**src/rtl/fetch_sequencer.sv**
```systemverilog
// rtl/fetch_sequencer.sv - multi-cycle fetch/decode/exec/writeback sequencer owning PC and IR; optional FETCH_SEQ_SINGLE_STEP_EN
module fetch_sequencer #(
  parameter int ADDR_W      = 8,
  parameter int RESET_PC    = 0,
  parameter int MEM_TIMEOUT = 15
) (
  input  logic              clk,
  input  logic              rst,
`ifdef FETCH_SEQ_SINGLE_STEP_EN
  input  logic              step,
`endif
  output logic              imem_req,
  output logic [ADDR_W-1:0] imem_addr,
  input  logic              imem_ack,
  input  logic [16:0]       imem_rdata,
  output logic [16:0]       ir,
  output logic              ir_valid,
  input  logic [1:0]        bs,
  input  logic              ps,
  input  logic              mw,
  input  logic [1:0]        md,
  input  logic              rw,
  input  logic              z_flag,
  input  logic [ADDR_W-1:0] bus_a,
  input  logic [ADDR_W-1:0] br_off,
  output logic              dmem_req,
  input  logic              dmem_ack,
  output logic              rw_en,
  output logic [ADDR_W-1:0] pc,
  output logic              retire,
  output logic              fault
);

  localparam int                CNT_W       = $clog2(MEM_TIMEOUT + 1);
  localparam logic [CNT_W-1:0]  TIMEOUT_CNT = CNT_W'(MEM_TIMEOUT);
  localparam logic [ADDR_W-1:0] RESET_PC_V  = ADDR_W'(RESET_PC);
  localparam logic [ADDR_W-1:0] PC_ONE      = ADDR_W'(1);

  typedef enum logic [2:0] {
    S_RESET,
    S_FETCH,
    S_DECODE,
    S_EXEC,
    S_WB,
    S_HOLD,
    S_FAULT
  } state_t;

  state_t            state_q;
  state_t            state_d;
  logic [ADDR_W-1:0] pc_q;
  logic [ADDR_W-1:0] pc_tgt;
  logic [ADDR_W-1:0] pc_tgt_q;
  logic [16:0]       ir_q;
  logic [CNT_W-1:0]  wait_q;
  logic              mem_op;
  logic              timed_out;

  assign mem_op    = mw | (md == 2'b01);
  assign timed_out = (wait_q == TIMEOUT_CNT);
  assign imem_addr = pc_q;
  assign pc        = pc_q;
  assign ir        = ir_q;
  assign fault     = (state_q == S_FAULT);

  // Next-instruction address from the decoder's branch controls, captured when EXEC ends
  always_comb begin
    pc_tgt = pc_q + PC_ONE;
    case (bs)
      2'b00: pc_tgt = pc_q + PC_ONE;
      2'b01: pc_tgt = (z_flag ^ ps) ? (pc_q + br_off) : (pc_q + PC_ONE);
      2'b10: pc_tgt = bus_a;
      2'b11: pc_tgt = pc_q + br_off;
      default: pc_tgt = pc_q + PC_ONE;
    endcase
  end

  // Sequencer next state and per-state request/strobe outputs
  always_comb begin
    state_d  = state_q;
    imem_req = 1'b0;
    dmem_req = 1'b0;
    ir_valid = 1'b0;
    rw_en    = 1'b0;
    retire   = 1'b0;
    case (state_q)
      S_RESET: state_d = S_FETCH;
      S_FETCH: begin
        imem_req = 1'b1;
        if (imem_ack)       state_d = S_DECODE;
        else if (timed_out) state_d = S_FAULT;
      end
      S_DECODE: begin
        ir_valid = 1'b1;
        state_d  = S_EXEC;
      end
      S_EXEC: begin
        ir_valid = 1'b1;
        if (mem_op) begin
          dmem_req = 1'b1;
          if (dmem_ack)       state_d = S_WB;
          else if (timed_out) state_d = S_FAULT;
        end else begin
          state_d = S_WB;
        end
      end
      S_WB: begin
        ir_valid = 1'b1;
        rw_en    = rw;
        retire   = 1'b1;
`ifdef FETCH_SEQ_SINGLE_STEP_EN
        state_d  = S_HOLD;
`else
        state_d  = S_FETCH;
`endif
      end
      S_HOLD: begin
`ifdef FETCH_SEQ_SINGLE_STEP_EN
        if (step) state_d = S_FETCH;
`else
        state_d = S_FETCH;
`endif
      end
      S_FAULT: state_d = S_FAULT;
      default: state_d = S_FAULT;
    endcase
  end

  // State register
  always_ff @(posedge clk) begin
    if (rst) state_q <= S_RESET;
    else     state_q <= state_d;
  end

  // PC, IR, branch target latch and memory wait counter
  always_ff @(posedge clk) begin
    if (rst) begin
      pc_q     <= RESET_PC_V;
      pc_tgt_q <= '0;
      ir_q     <= '0;
      wait_q   <= '0;
    end else begin
      if (state_q == S_FETCH && imem_ack)
        ir_q <= imem_rdata;
      if (state_q == S_EXEC && state_d == S_WB)
        pc_tgt_q <= pc_tgt;
      if (state_q == S_WB)
        pc_q <= pc_tgt_q;
      if (state_d != state_q)
        wait_q <= '0;
      else if ((imem_req && !imem_ack) || (dmem_req && !dmem_ack))
        wait_q <= wait_q + CNT_W'(1);
    end
  end

endmodule

```
**config.mk**
```make
export PLATFORM = asap7
export DESIGN_NAME = fetch_sequencer
export DESIGN_NICKNAME = d
export VERILOG_FILES = /design/src/rtl/fetch_sequencer.sv
export SDC_FILE = /design/constraint.sdc
export NUM_CORES = 1
export LEC_CHECK = 0
export ABC_CLOCK_PERIOD_IN_PS = 320
export BUFFER_PORTS_ARGS = -buffer_cell BUFx2_ASAP7_75t_R
export CORE_MARGIN = 2
export CORE_UTILIZATION = 53
export CORNER = TC
export CTS_CLUSTER_SIZE = 28
export DETAILED_ROUTE_END_ITERATION = 10
export PLACE_DENSITY = 0.82
export SYNTH_ARGS = -nofsm -noshare
export SYNTH_HDL_FRONTEND = slang
export SYNTH_SLANG_ARGS = --single-unit
```
**constraint.sdc**
```tcl
# times in ps, capacitances in fF
create_clock -name clk -period 320 [get_ports clk]
set_input_delay 0 -clock clk [delete_from_list [all_inputs] [get_ports clk]]
set_output_delay 0 -clock clk [all_outputs]
set_load 0.5 [all_outputs]
```
# == Word-level counts from Yosys, hierarchy flattened ==
# Cells that the tools add are included.
# classes
addsub,3
eq_ne,13
mux,13
bitwise_logic,2
n_reduce_logical,12
# ops
op,count
case mux 8 bit (4 select lines),1
== test 3 bit (second input constant),4
2-to-1 mux 3 bit,4
case mux 3 bit (4 select lines),1
adder 8 x 1 -> 8 bit (second input constant),1
adder 8 bit,1
2-to-1 mux 8 bit,1
== test 3 x 2 -> 1 bit (second input constant),2
2-to-1 mux 1 bit,6
OR reduction 3 bit,2
adder 4 x 1 -> 4 bit (second input constant),1
== test 2 x 1 -> 1 bit (second input constant),2
== test 2 bit (second input constant),2
== test 4 bit (second input constant),1
logical AND 1 bit,4
== test 3 x 1 -> 1 bit (second input constant),1
zero test 3 bit,1
inequality test 3 bit,1
zero test 1 bit,2
zero test 2 bit,1
OR reduction 2 bit,1
logical OR 1 bit,1
OR 1 bit,1
XOR 1 bit,1
# totals
reg_bits,40
inputBits,45

# == Longest topological paths before layout ==
# Gate-level depths: netlist of the first run.
# logic_depth
word_depth,7
ltp_mapped,8
ltp_nobuf,6

# == Least setup slack after synthesis of the first run ==
# OpenSTA, ideal clock, no wires.
# synth_timing
path_kind,reg-to-reg
start,register state_q[2]
end,register pc_tgt_q[4]
setup_ps,17.4
arrival_ps,266.8
t_required_ps,302.6
slack_ps,35.8
stages_incl_launch_ff,9
n_path_buf,2
period_less_slack_ps,284.2
cell_sequence,DFFHQNx1 -> INVx2 -> OR3x1 -> AO21x1 -> BUFx3 -> BUFx3 -> NAND2x1 -> OA211x2 -> OA21x2
# synth_between
elab_chain_cells,6
elab_cells_between_ends,14
cone_classes,6 x eq/ne; 5 x mux; 3 x reduce/logical
# synth_rtl
element,line,text
start: declaration,49,state_t state_q;
start signal: assignment,132,else state_q <= state_d;
2-to-1 mux 3 bit,"91, 102",
2-to-1 mux 3 bit,101,if (dmem_ack) state_d = S_WB;
2-to-1 mux 3 bit,99,if (mem_op) begin
case mux 3 bit (4 select lines),86,case (state_q)
== test 3 bit,145,if (state_q == S_EXEC && state_d == S_WB)
logical AND 1 bit (*),145,
end signal: assignment,146,pc_tgt_q <= pc_tgt;
end: declaration,53,logic [ADDR_W-1:0] pc_tgt_q;
# Every way passes the cells marked *; elsewhere a longest branch is shown, timed or not.
# A chain may end at the register's enable or synchronous reset.

# == Final worst setup path of the first run ==
# layout_timing
start,register state_q[1]
end,register pc_tgt_q[0]
# The elaborated chain is that of the path after synthesis.

==> metrics.md, run 1 <==
| Metric | Value |
|---|---|
| First-pass GRT wire length | `1370 µm` |
| Die area | `149 µm²` |
| Largest net degree at the start of global routing | `33` |
| Cell Area, Placed | `42.0 µm²` |
| Yosys cell types | `31` |
| Share of layout cells above drive strength 1 | `55.4%` |
| Hold Violations, Final | `0` |
| Clk Latency, worst-skew pair | `55 ps` |
| Root buf cell | `BUFx2` |
| RSZ-0062 raised after global routing | `false` |
| Rel. slew slack | `51.6%` |
| Num CTS Buffers | `5` |
| Top_reg_cell synth | `DFFHQNx1` |
| DRC violations left | `0` |
| Post-route ant nets | `0` |
| Crit end category | `flip-flop` |
| PD cells | `6800 nW/µm²` |
| Synthesized cell area | `35.5 µm²` |
| Area growth syn-to-layout | `29.3%` |
| Reg-to-reg slack, setup | `8 ps` |
| DRT Pass-1 Iters | `3` |
| Most frequent cells in the layout | `133 x BUFx2, 40 x DFFHQNx1, 35 x INVx1, 32 x OA211x2, 29 x AO21x1` |
| Most common cell after layout, fill and taps aside | `BUFx2` |
| Die H | `12.2 µm` |
| Core area | `63.4 µm²` |
| TritonCTS clock tree | `done` |
| Ys async rst share | `0%` |
| Arr. time, crit path | `367 ps` |
| CTS Buffer Depth | `2` |
| Req. time, crit path | `375 ps` |
| # diodes | `0` |
| Minimum clock period | `312 ps` |
| Total number of yosys warnings | `1` |
| Post-DR wirelength/cell | `1.86 µm` |
| Post-CTS Resized | `0` |
| Hpwl dp | `647 µm` |
| P_leak | `43.3 nW` |
| Final setup fails | `0` |
| Number of global-route vias before repair | `2838` |
| R2r startpoint | `state_q[1]` |
| Post-route clock skew | `5.19 ps` |
| Fin area | `46.0 µm²` |
| DRT Wirelength | `860 µm` |
| Maxcap violations | `0` |
| Final period utilization | `97.5%` |
| Initial DRC count | `101` |
| Post-Route Setup TNS | `0 ps` |
| R2r endpoint | `pc_tgt_q[0]` |
| Hold depth | `4` |
| Seq cells post-synth | `40` |
| Worst slew pin tran | `155 ps` |
| Cell Rows | `29` |
| Hold Buf Count CTS | `43` |
| Startpoint types | `flip-flop` |
| Gpl congestion | `0.598` |
| Die span in x | `12.2 µm` |
| Seq/Total Area, Yosys | `32.8%` |
| Clock sinks | `40` |
| Worst min path class | `in -> reg` |
| Post-CTS Setup Bufs | `0` |
| Crit Path Category | `reg -> reg` |
| Peak VDD IR | `2.20 mV` |
| Mapped Avg Cell Area | `0.125 µm²` |
| Pins Over Slew Limit | `0` |
| Placed cell count | `409` |
| Starting Density | `56.0%` |
| CP max FO | `12` |
| Port Buffers | `83` |
| Final global-route overflow total | `0` |
| Top Ports | `84` |
| H-tree Lvls | `2` |
| Max Fclk | `3200 MHz` |
| Non-Filler Instances | `462` |
| Aggregate global-route resource usage | `6.92%` |
| Vias | `3016` |
| Outcome | `complete, no violations` |
| Via-per-instance ratio | `6.53` |
| Hold Path End | `ir[1]` |
| NumNets Final | `448` |
| Worst r2r path cells | `6` |
| Mapped Cells | `285` |
| CTS clk-pin slew, worst paths | `42 ps` |
| Hold path start | `imem_rdata[1]` |
| Syn Nets | `330` |
## layer usage
metal / routed length, µm / vias to the layer above / GRT usage, %
M7: 0 / - / 0
M6: 0 / 0 / 0
M5: 50 / 0 / 2.73
M4: 106 / 38 / 3.51
M3: 391 / 192 / 13.5
M2: 311 / 1566 / 14.1
M1: - / 1220 / -
## worst max-delay path, stage by stage, from the launching register on
cell	delay [ps]
DFFHQNx1	75
OR3x1	50
AO21x1	57
BUFx3	43
AO221x1	33
OA211x2	31
BUFx2	20
## report_power, final
part / internal [mW] / switching [mW] / total [mW]
clock: 0.0250 / 0.0517 / 0.0767
sequential: 0.157 / 0.00351 / 0.160
combinational: 0.0435 / 0.0324 / 0.0760
## sequential cells by signal, indices dropped and copies added (netlist names)
register and cells:
ir 17, state_q 3, pc_tgt_q 8, wait_q 4, imem_addr 8
## through the flow
step / power [mW] / hold slack (ps) / utilization, % / setup WS [ps]
final: 0.313 / 3.13 / 72.5 / 7.99
after global routing: 0.321 / 0.801 / 72.5 / 0.713
after CTS: 0.312 / 0.253 / 72.3 / 11.4
after detailed placement: 0.233 / 25.3 / 66.3 / 26.2
after global placement: 0.232 / 25.3 / 66.3 / 32.3
after floorplan: 0.212 / 14.4 / - / 35.8
## Yosys cell counts (2+ instances only)
master / count / area (µm²)
DFFHQNx1: 40 / 11.7
OR2x2: 3 / 0.262
AOI221x1: 2 / 0.408
BUFx3: 2 / 0.175
OA211x2: 32 / 3.73
XOR2x2: 8 / 1.28
XNOR2x1: 2 / 0.350
AND2x2: 16 / 1.40
AO21x1: 29 / 2.54
NAND2x1: 19 / 1.66
BUFx2: 20 / 1.46
OAI21x1: 2 / 0.233
MAJx2: 4 / 0.525
OA31x2: 3 / 0.656
INVx2: 2 / 0.117
AND3x1: 12 / 1.05
AO221x1: 7 / 1.02
OR3x1: 10 / 0.875
XNOR2x2: 9 / 1.44
OR4x1: 5 / 0.510
AO22x1: 2 / 0.262
AND4x1: 2 / 0.204
AOI21x1: 5 / 0.583
OA21x2: 5 / 0.510
INVx1: 35 / 1.53
NOR2x1: 3 / 0.262
AO32x1: 2 / 0.233
## worst max path at each step
stage               start           to  slack, ps  cells after the start
6_report       state_q[1]  pc_tgt_q[0]          8                      6
5_1_grt        state_q[1]  pc_tgt_q[0]        0.7                      6
4_1_cts        state_q[1]  pc_tgt_q[0]         11                      6
3_5_place_dp   state_q[1]  pc_tgt_q[1]         26                      6
3_3_place_gp   state_q[1]  pc_tgt_q[2]         32                      6
2_1_floorplan  state_q[2]  pc_tgt_q[4]         36                      8
## kinds of logic after synthesis
logic type | count (synthesis) | synth area share, %
AOI/OAI and AO/OA | 90 | 29.1
and+or+nand+nor | 72 | 18.3
buffers and inverters | 60 | 9.64
DFF | 40 | 32.8
adders and majority gates | 4 | 1.48
xor gates and xnor gates | 19 | 8.65
## cell type report
type | count | area, µm²
clock buffer | 6 | 0.481
clock inverter | 2 | 0.175
timing repair buffer | 134 | 9.86
fill | 329 | 17.5
sequential | 40 | 11.7
inverter | 37 | 1.65
multi-input combinational | 185 | 20.5
tap | 58 | 1.69
No activity file was read; power rests on OpenSTA's default activity.
==> inputs of run 2 (changes only) <==
--- a/config.mk
+++ b/config.mk
@@ -7,6 +7,7 @@
 export LEC_CHECK = 0
 export ABC_CLOCK_PERIOD_IN_PS = 320
 export BUFFER_PORTS_ARGS = -buffer_cell BUFx2_ASAP7_75t_R
+export CORE_ASPECT_RATIO = 0.75
 export CORE_MARGIN = 2
 export CORE_UTILIZATION = 53
 export CORNER = TC
==> run 2 against run 1 <==
  * First-iteration DRC count decreased by 14%
  * Sequential share of layout area up 0.18 points
  * Setup slack better by 11 ps
  * Via count rose by 0.50%
  * Highest routed layer unchanged
  * Clock skew up 0.78 ps
  * Sequential cell count is the same
  * Worst hold slack gained 1.3 ps
  * Largest cell class unchanged
==> metrics.md, run 2 (synthesis results as in run 1) <==
| Metric | Value |
|---|---|
| Num CTS Buffers | `5` |
| Via-per-instance ratio | `6.71` |
| Arr. time, crit path | `343 ps` |
| Starting Density | `56.0%` |
| Crit Path Category | `reg -> reg` |
| Req. time, crit path | `362 ps` |
| Port Buffers | `83` |
| Non-Filler Instances | `452` |
| Peak VDD IR | `3.01 mV` |
| Hold Violations, Final | `0` |
| Pins Over Slew Limit | `0` |
| Max incr delay on CP | `77 ps` |
| Worst slew pin tran | `156 ps` |
| Clk Latency, worst-skew pair | `55 ps` |
| Post-Route Setup TNS | `0 ps` |
| M4 Wirelength | `99 µm` |
| Crit end category | `flip-flop` |
| Pre-CTS setup slack | `30.4 ps` |
| Root buf cell | `BUFx2` |
| # diodes | `0` |
| Setup ws final | `19.2 ps` |
| Startpoint types | `flip-flop` |
| Wl on M2 | `312 µm` |
| Die H | `11.1 µm` |
| Die area | `149 µm²` |
| Cell Rows | `25` |
| Hpwl dp | `654 µm` |
| CTS clk-pin slew, worst paths | `40 ps` |
| Max Used Layer | `M5` |
| H-tree Lvls | `2` |
| Final global-route overflow total | `0` |
| CP max FO | `7` |
| Share of layout cells above drive strength 1 | `55.2%` |
| DRT Wirelength | `850 µm` |
| Fin util | `72.0%` |
| Most frequent cells in the layout | `132 x BUFx2, 40 x DFFHQNx1, 35 x INVx1, 32 x OA211x2, 29 x AO21x1` |
| Cells along the critical path | `INVx1 -> OR4x1 -> OA31x2 -> OR4x1 -> XOR2x2 -> AND2x2` |
| Worst min path class | `in -> reg` |
| PD cells | `6880 nW/µm²` |
| Post-DR wirelength/cell | `1.88 µm` |
| Die span in x | `13.5 µm` |
| Hold path start | `imem_rdata[13]` |
| Number of flip-flops under the largest register name | `17` |
| Vias | `3031` |
| Minimum clock period | `301 ps` |
| Initial DRC count | `87` |
| NumNets Final | `446` |
| Most common cell after layout, fill and taps aside | `BUFx2` |
| CTS Buffer Depth | `2` |
| Crit path max-delay cell type | `DFFHQNx1` |
| Top Ports | `84` |
| Max Fclk | `3320 MHz` |
| Hold slack | `4.48 ps` |
| TritonCTS clock tree | `done` |
| RSZ-0062 raised after global routing | `false` |
| Core area | `63.4 µm²` |
| Crit path from | `state_q[1]` |
| Final period utilization | `94.0%` |
| Worst path most repeated cell | `OR4x1` |
| Placed cell count | `400` |
| P_leak | `43.3 nW` |
| Post-route ant nets | `0` |
| Aggregate global-route resource usage | `6.91%` |
| Final setup fails | `0` |
| DRT Pass-1 Iters | `4` |
| Post-route clock skew | `5.98 ps` |
| First-pass GRT wire length | `1360 µm` |
| Rel. slew slack | `51.3%` |
| Largest net degree at the start of global routing | `21` |
| Clock sinks | `40` |
| Gpl congestion | `0.567` |
| R2r startpoint | `state_q[1]` |
| Area growth syn-to-layout | `28.4%` |
| Outcome | `complete, no violations` |
| Routed wire length on M3 | `388 µm` |
| DRC violations left | `0` |
| Number of global-route vias before repair | `2841` |
| Maxcap violations | `0` |
run 2: cell types whose count changed in the layout (fill, tap and decap cells not counted), sizes merged:
cell  change
BUF       -1
INV       -1
run 2: stage by stage:
step / area (µm²) / total power, mW
CTS: 45.7 / 0.314
finish: 45.7 / 0.314
global route: 45.7 / 0.323
floorplan: 35.5 / 0.212
detailed placement: 41.8 / 0.233
global placement: 41.8 / 0.233
run 2: where the power goes:
part / internal (mW) / switching (mW) / total, mW
combinational: 0.0433 / 0.0321 / 0.0754
sequential: 0.157 / 0.00354 / 0.160
clock: 0.0286 / 0.0499 / 0.0784
total: 0.228 / 0.0855 / 0.314
run 2: area by class of cell:
cell class	count	area, µm²
sequential	40	11.7
clock inverter	1	0.0729
clock buffer	7	0.598
fill	341	17.8
timing repair buffer	132	9.75
tap	50	1.46
multi-input combinational	185	20.5
inverter	37	1.65
run 2: what timing repair did:
item                                   in CTS  in global routing
setup buffers                               0                  0
endpoints found under the hold margin      23                  0
resized for setup                           0                  0
hold buffers                               44                  0
run 2: routing by layer:
metal / up-vias / GRT usage, %
M1: 1217 / -
M5: 0 / 2.60
M2: 1546 / 14.5
M6: 0 / 0
M7: - / 0
M4: 59 / 3.46
M3: 209 / 13.1
run 2: path summary, 6_finish.rpt:
kind / endpoint / slack [ps] / cells past startpoint
worst max-delay path: wait_q[3] / 19 / 6
worst min-delay path: ir[13] / 4 / 4
worst min register to register: pc_tgt_q[5] / 64 / 1
worst max register to register: wait_q[3] / 19 / 6
run 2: critical path: cells and delay by family, from the launching register on:
family,cells,cell delay (ps)
buf+inv,1,31
xor+xnor,1,36
simple gates,3,107
compound gates,1,36
flops,1,77
==> inputs of run 3 (changes only) <==
==> config.mk (replaced) <==
export PLATFORM = asap7
export DESIGN_NAME = fetch_sequencer
export DESIGN_NICKNAME = d
export VERILOG_FILES = /design/src/rtl/fetch_sequencer.sv
export SDC_FILE = /design/constraint.sdc
export NUM_CORES = 1
export LEC_CHECK = 0
export ABC_CLOCK_PERIOD_IN_PS = 360
export BUFFER_PORTS_ARGS = -buffer_cell BUFx2_ASAP7_75t_R
export CORE_ASPECT_RATIO = 0.75
export CORE_MARGIN = 2
export CORE_UTILIZATION = 54
export CORNER = TC
export CTS_CLUSTER_SIZE = 28
export DETAILED_ROUTE_END_ITERATION = 10
export PLACE_DENSITY = 0.83
export SYNTH_ARGS = -nofsm -noshare
export SYNTH_HDL_FRONTEND = slang
export SYNTH_SLANG_ARGS = --single-unit
==> constraint.sdc (replaced) <==
# times in ps, capacitances in fF
create_clock -name clk -period 360 [get_ports clk]
set_input_delay 0 -clock clk [delete_from_list [all_inputs] [get_ports clk]]
set_output_delay 0 -clock clk [all_outputs]
set_load 0.5 [all_outputs]
==> run 3 against run 2 <==
  * Non-clock buffer count is 3 lower
  * Combinational power shrank 13%
  * Sequential power down 11%
  * Global-route usage grew 0.094 points
  * Setup slack improved by 9.8 ps
  * Design area increased by 0.22%
  * First-iteration DRC count is 20% lower
  * Critical path type unchanged
  * Highest routed layer unchanged
==> metrics.md, run 3 (synthesis results as in run 1) <==
| Metric | Value |
|---|---|
| Outcome | `complete, no violations` |
| Num CTS Buffers | `5` |
| Post-CTS Setup Bufs | `0` |
| Largest net degree at the start of global routing | `30` |
| Clk Latency, worst-skew pair | `55 ps` |
| Sw frac | `25.1%` |
| DRT Wirelength | `848 µm` |
| Gpl congestion | `0.583` |
| Starting Density | `56.7%` |
| P_leak | `43.5 nW` |
| Final global-route overflow total | `0` |
| Req. time, crit path | `415 ps` |
| Int Pwr | `0.231 mW` |
| Sw power | `0.0778 mW` |
| Post-route clock skew | `5.32 ps` |
| Reg power frac | `46.1%` |
| Clock Power Share | `32.5%` |
| Final setup fails | `0` |
| Clock sinks | `40` |
| Worst slew pin tran | `159 ps` |
| Crit Path Category | `reg -> reg` |
| Root buf cell | `BUFx2` |
| DRC violations left | `0` |
| Hold Violations, Final | `0` |
| Fin util | `73.0%` |
| Die span in x | `13.4 µm` |
| Maxcap violations | `0` |
| Grt M4 use | `2.90%` |
| Post-CTS Resized | `0` |
| Final period utilization | `91.9%` |
| Post-DR wirelength/cell | `1.89 µm` |
| Reg-to-reg slack, setup | `29 ps` |
| R2r startpoint | `state_q[2]` |
| Post-route ant nets | `0` |
| Vias | `3043` |
| Non-Filler Instances | `449` |
| H-tree Lvls | `2` |
| Core area | `62.7 µm²` |
| Tot Pwr | `0.309 mW` |
| Max Fclk | `3020 MHz` |
| Worst min path class | `in -> reg` |
| Worst r2r path cells | `7` |
| Hold Buf Count CTS | `43` |
| Crit end category | `flip-flop` |
| Hold Path End | `wait_q[1]` |
| Area growth syn-to-layout | `28.7%` |
| Via-per-instance ratio | `6.78` |
| Number of flip-flops under the largest register name | `17` |
| Setup ws final | `29.0 ps` |
| First-pass GRT wire length | `1370 µm` |
| CTS clk-pin slew, worst paths | `40 ps` |
| Hold slack | `1.59 ps` |
| Post-Route Setup TNS | `0 ps` |
| Number of global-route vias before repair | `2838` |
| Minimum clock period | `331 ps` |
| Cell Rows | `25` |
| Die area | `147 µm²` |
| Top Ports | `84` |
| NumNets Final | `443` |
| Pins Over Slew Limit | `0` |
| PD cells | `6760 nW/µm²` |
| Share of layout cells above drive strength 1 | `54.9%` |
| Placed cell count | `398` |
| Cell Area, Placed | `41.5 µm²` |
| Aggregate global-route resource usage | `7.01%` |
| Hold depth | `4` |
| Gate power share | `21.3%` |
| RSZ-0062 raised after global routing | `false` |
| Peak VDD IR | `3.06 mV` |
| CTS Buffer Depth | `2` |
| Initial DRC count | `70` |
| Busiest metal layer after global routing | `M2` |
| TritonCTS clock tree | `done` |
| Port Buffers | `83` |
| Grt M3 use | `13.8%` |
| Arr. time, crit path | `386 ps` |
| Rel. slew slack | `50.3%` |
| Most common cell after layout, fill and taps aside | `BUFx2` |
| Hold path start | `dmem_ack` |
| DRT Pass-1 Iters | `4` |
| R2r endpoint | `pc_tgt_q[0]` |
| Startpoint types | `flip-flop` |
| Die H | `11.0 µm` |
| Pre-CTS setup slack | `49.3 ps` |
| Hpwl dp | `646 µm` |
| Most frequent cells in the layout | `131 x BUFx2, 40 x DFFHQNx1, 35 x INVx1, 32 x OA211x2, 29 x AO21x1` |
| CP max FO | `11` |
| Fin area | `45.8 µm²` |
| GRT M2 Usage | `15.1%` |
| # diodes | `0` |
## run 3: critical path, cell delays in order, from the launching register on
cell	delay [ps]
DFFHQNx1	80
INVx2	21
OR3x1	46
AO21x1	56
BUFx3	42
AO221x1	33
OA211x2	31
BUFx2	20
## run 3: final cells by class
cell class	count	area [µm²]
Multi-Input combinational cell	185	20.5
Fill cell	329	16.9
Sequential cell	40	11.7
Timing Repair Buffer	129	9.45
Inverter	37	1.65
Tap cell	50	1.46
Clock buffer	7	1.01
Clock inverter	1	0.0729
## run 3: worst max-delay path by stage
stage	slack, ps	depth (start not counted)	startpoint	to
global placement	54	7	state_q[2]	pc_tgt_q[2]
finish	29	7	state_q[2]	pc_tgt_q[0]
CTS	33	7	state_q[2]	pc_tgt_q[0]
detailed placement	49	7	state_q[2]	pc_tgt_q[2]
global route	22	7	state_q[2]	pc_tgt_q[0]
floorplan	76	8	state_q[2]	pc_tgt_q[4]
## run 3: routing by layer
layer | wire, µm | share of wire, %
M2 | 319 | 38
M3 | 400 | 47
M4 | 86 | 10
M5 | 41 | 4.8
M6 | 0 | 0
M7 | 0 | 0
## run 3: power by group through the flow
| stage | Combinational [mW] | Clock (mW) | Sequential [mW] |
|---|---|---|---|
| 2_1_floorplan | 0.0402 | 0 | 0.148 |
| 3_3_place_gp | 0.0577 | 0 | 0.149 |
| 3_5_place_dp | 0.0580 | 0 | 0.149 |
| 4_1_cts | 0.0658 | 0.101 | 0.143 |
| 5_1_grt | 0.0692 | 0.106 | 0.143 |
| 6_report | 0.0659 | 0.101 | 0.143 |
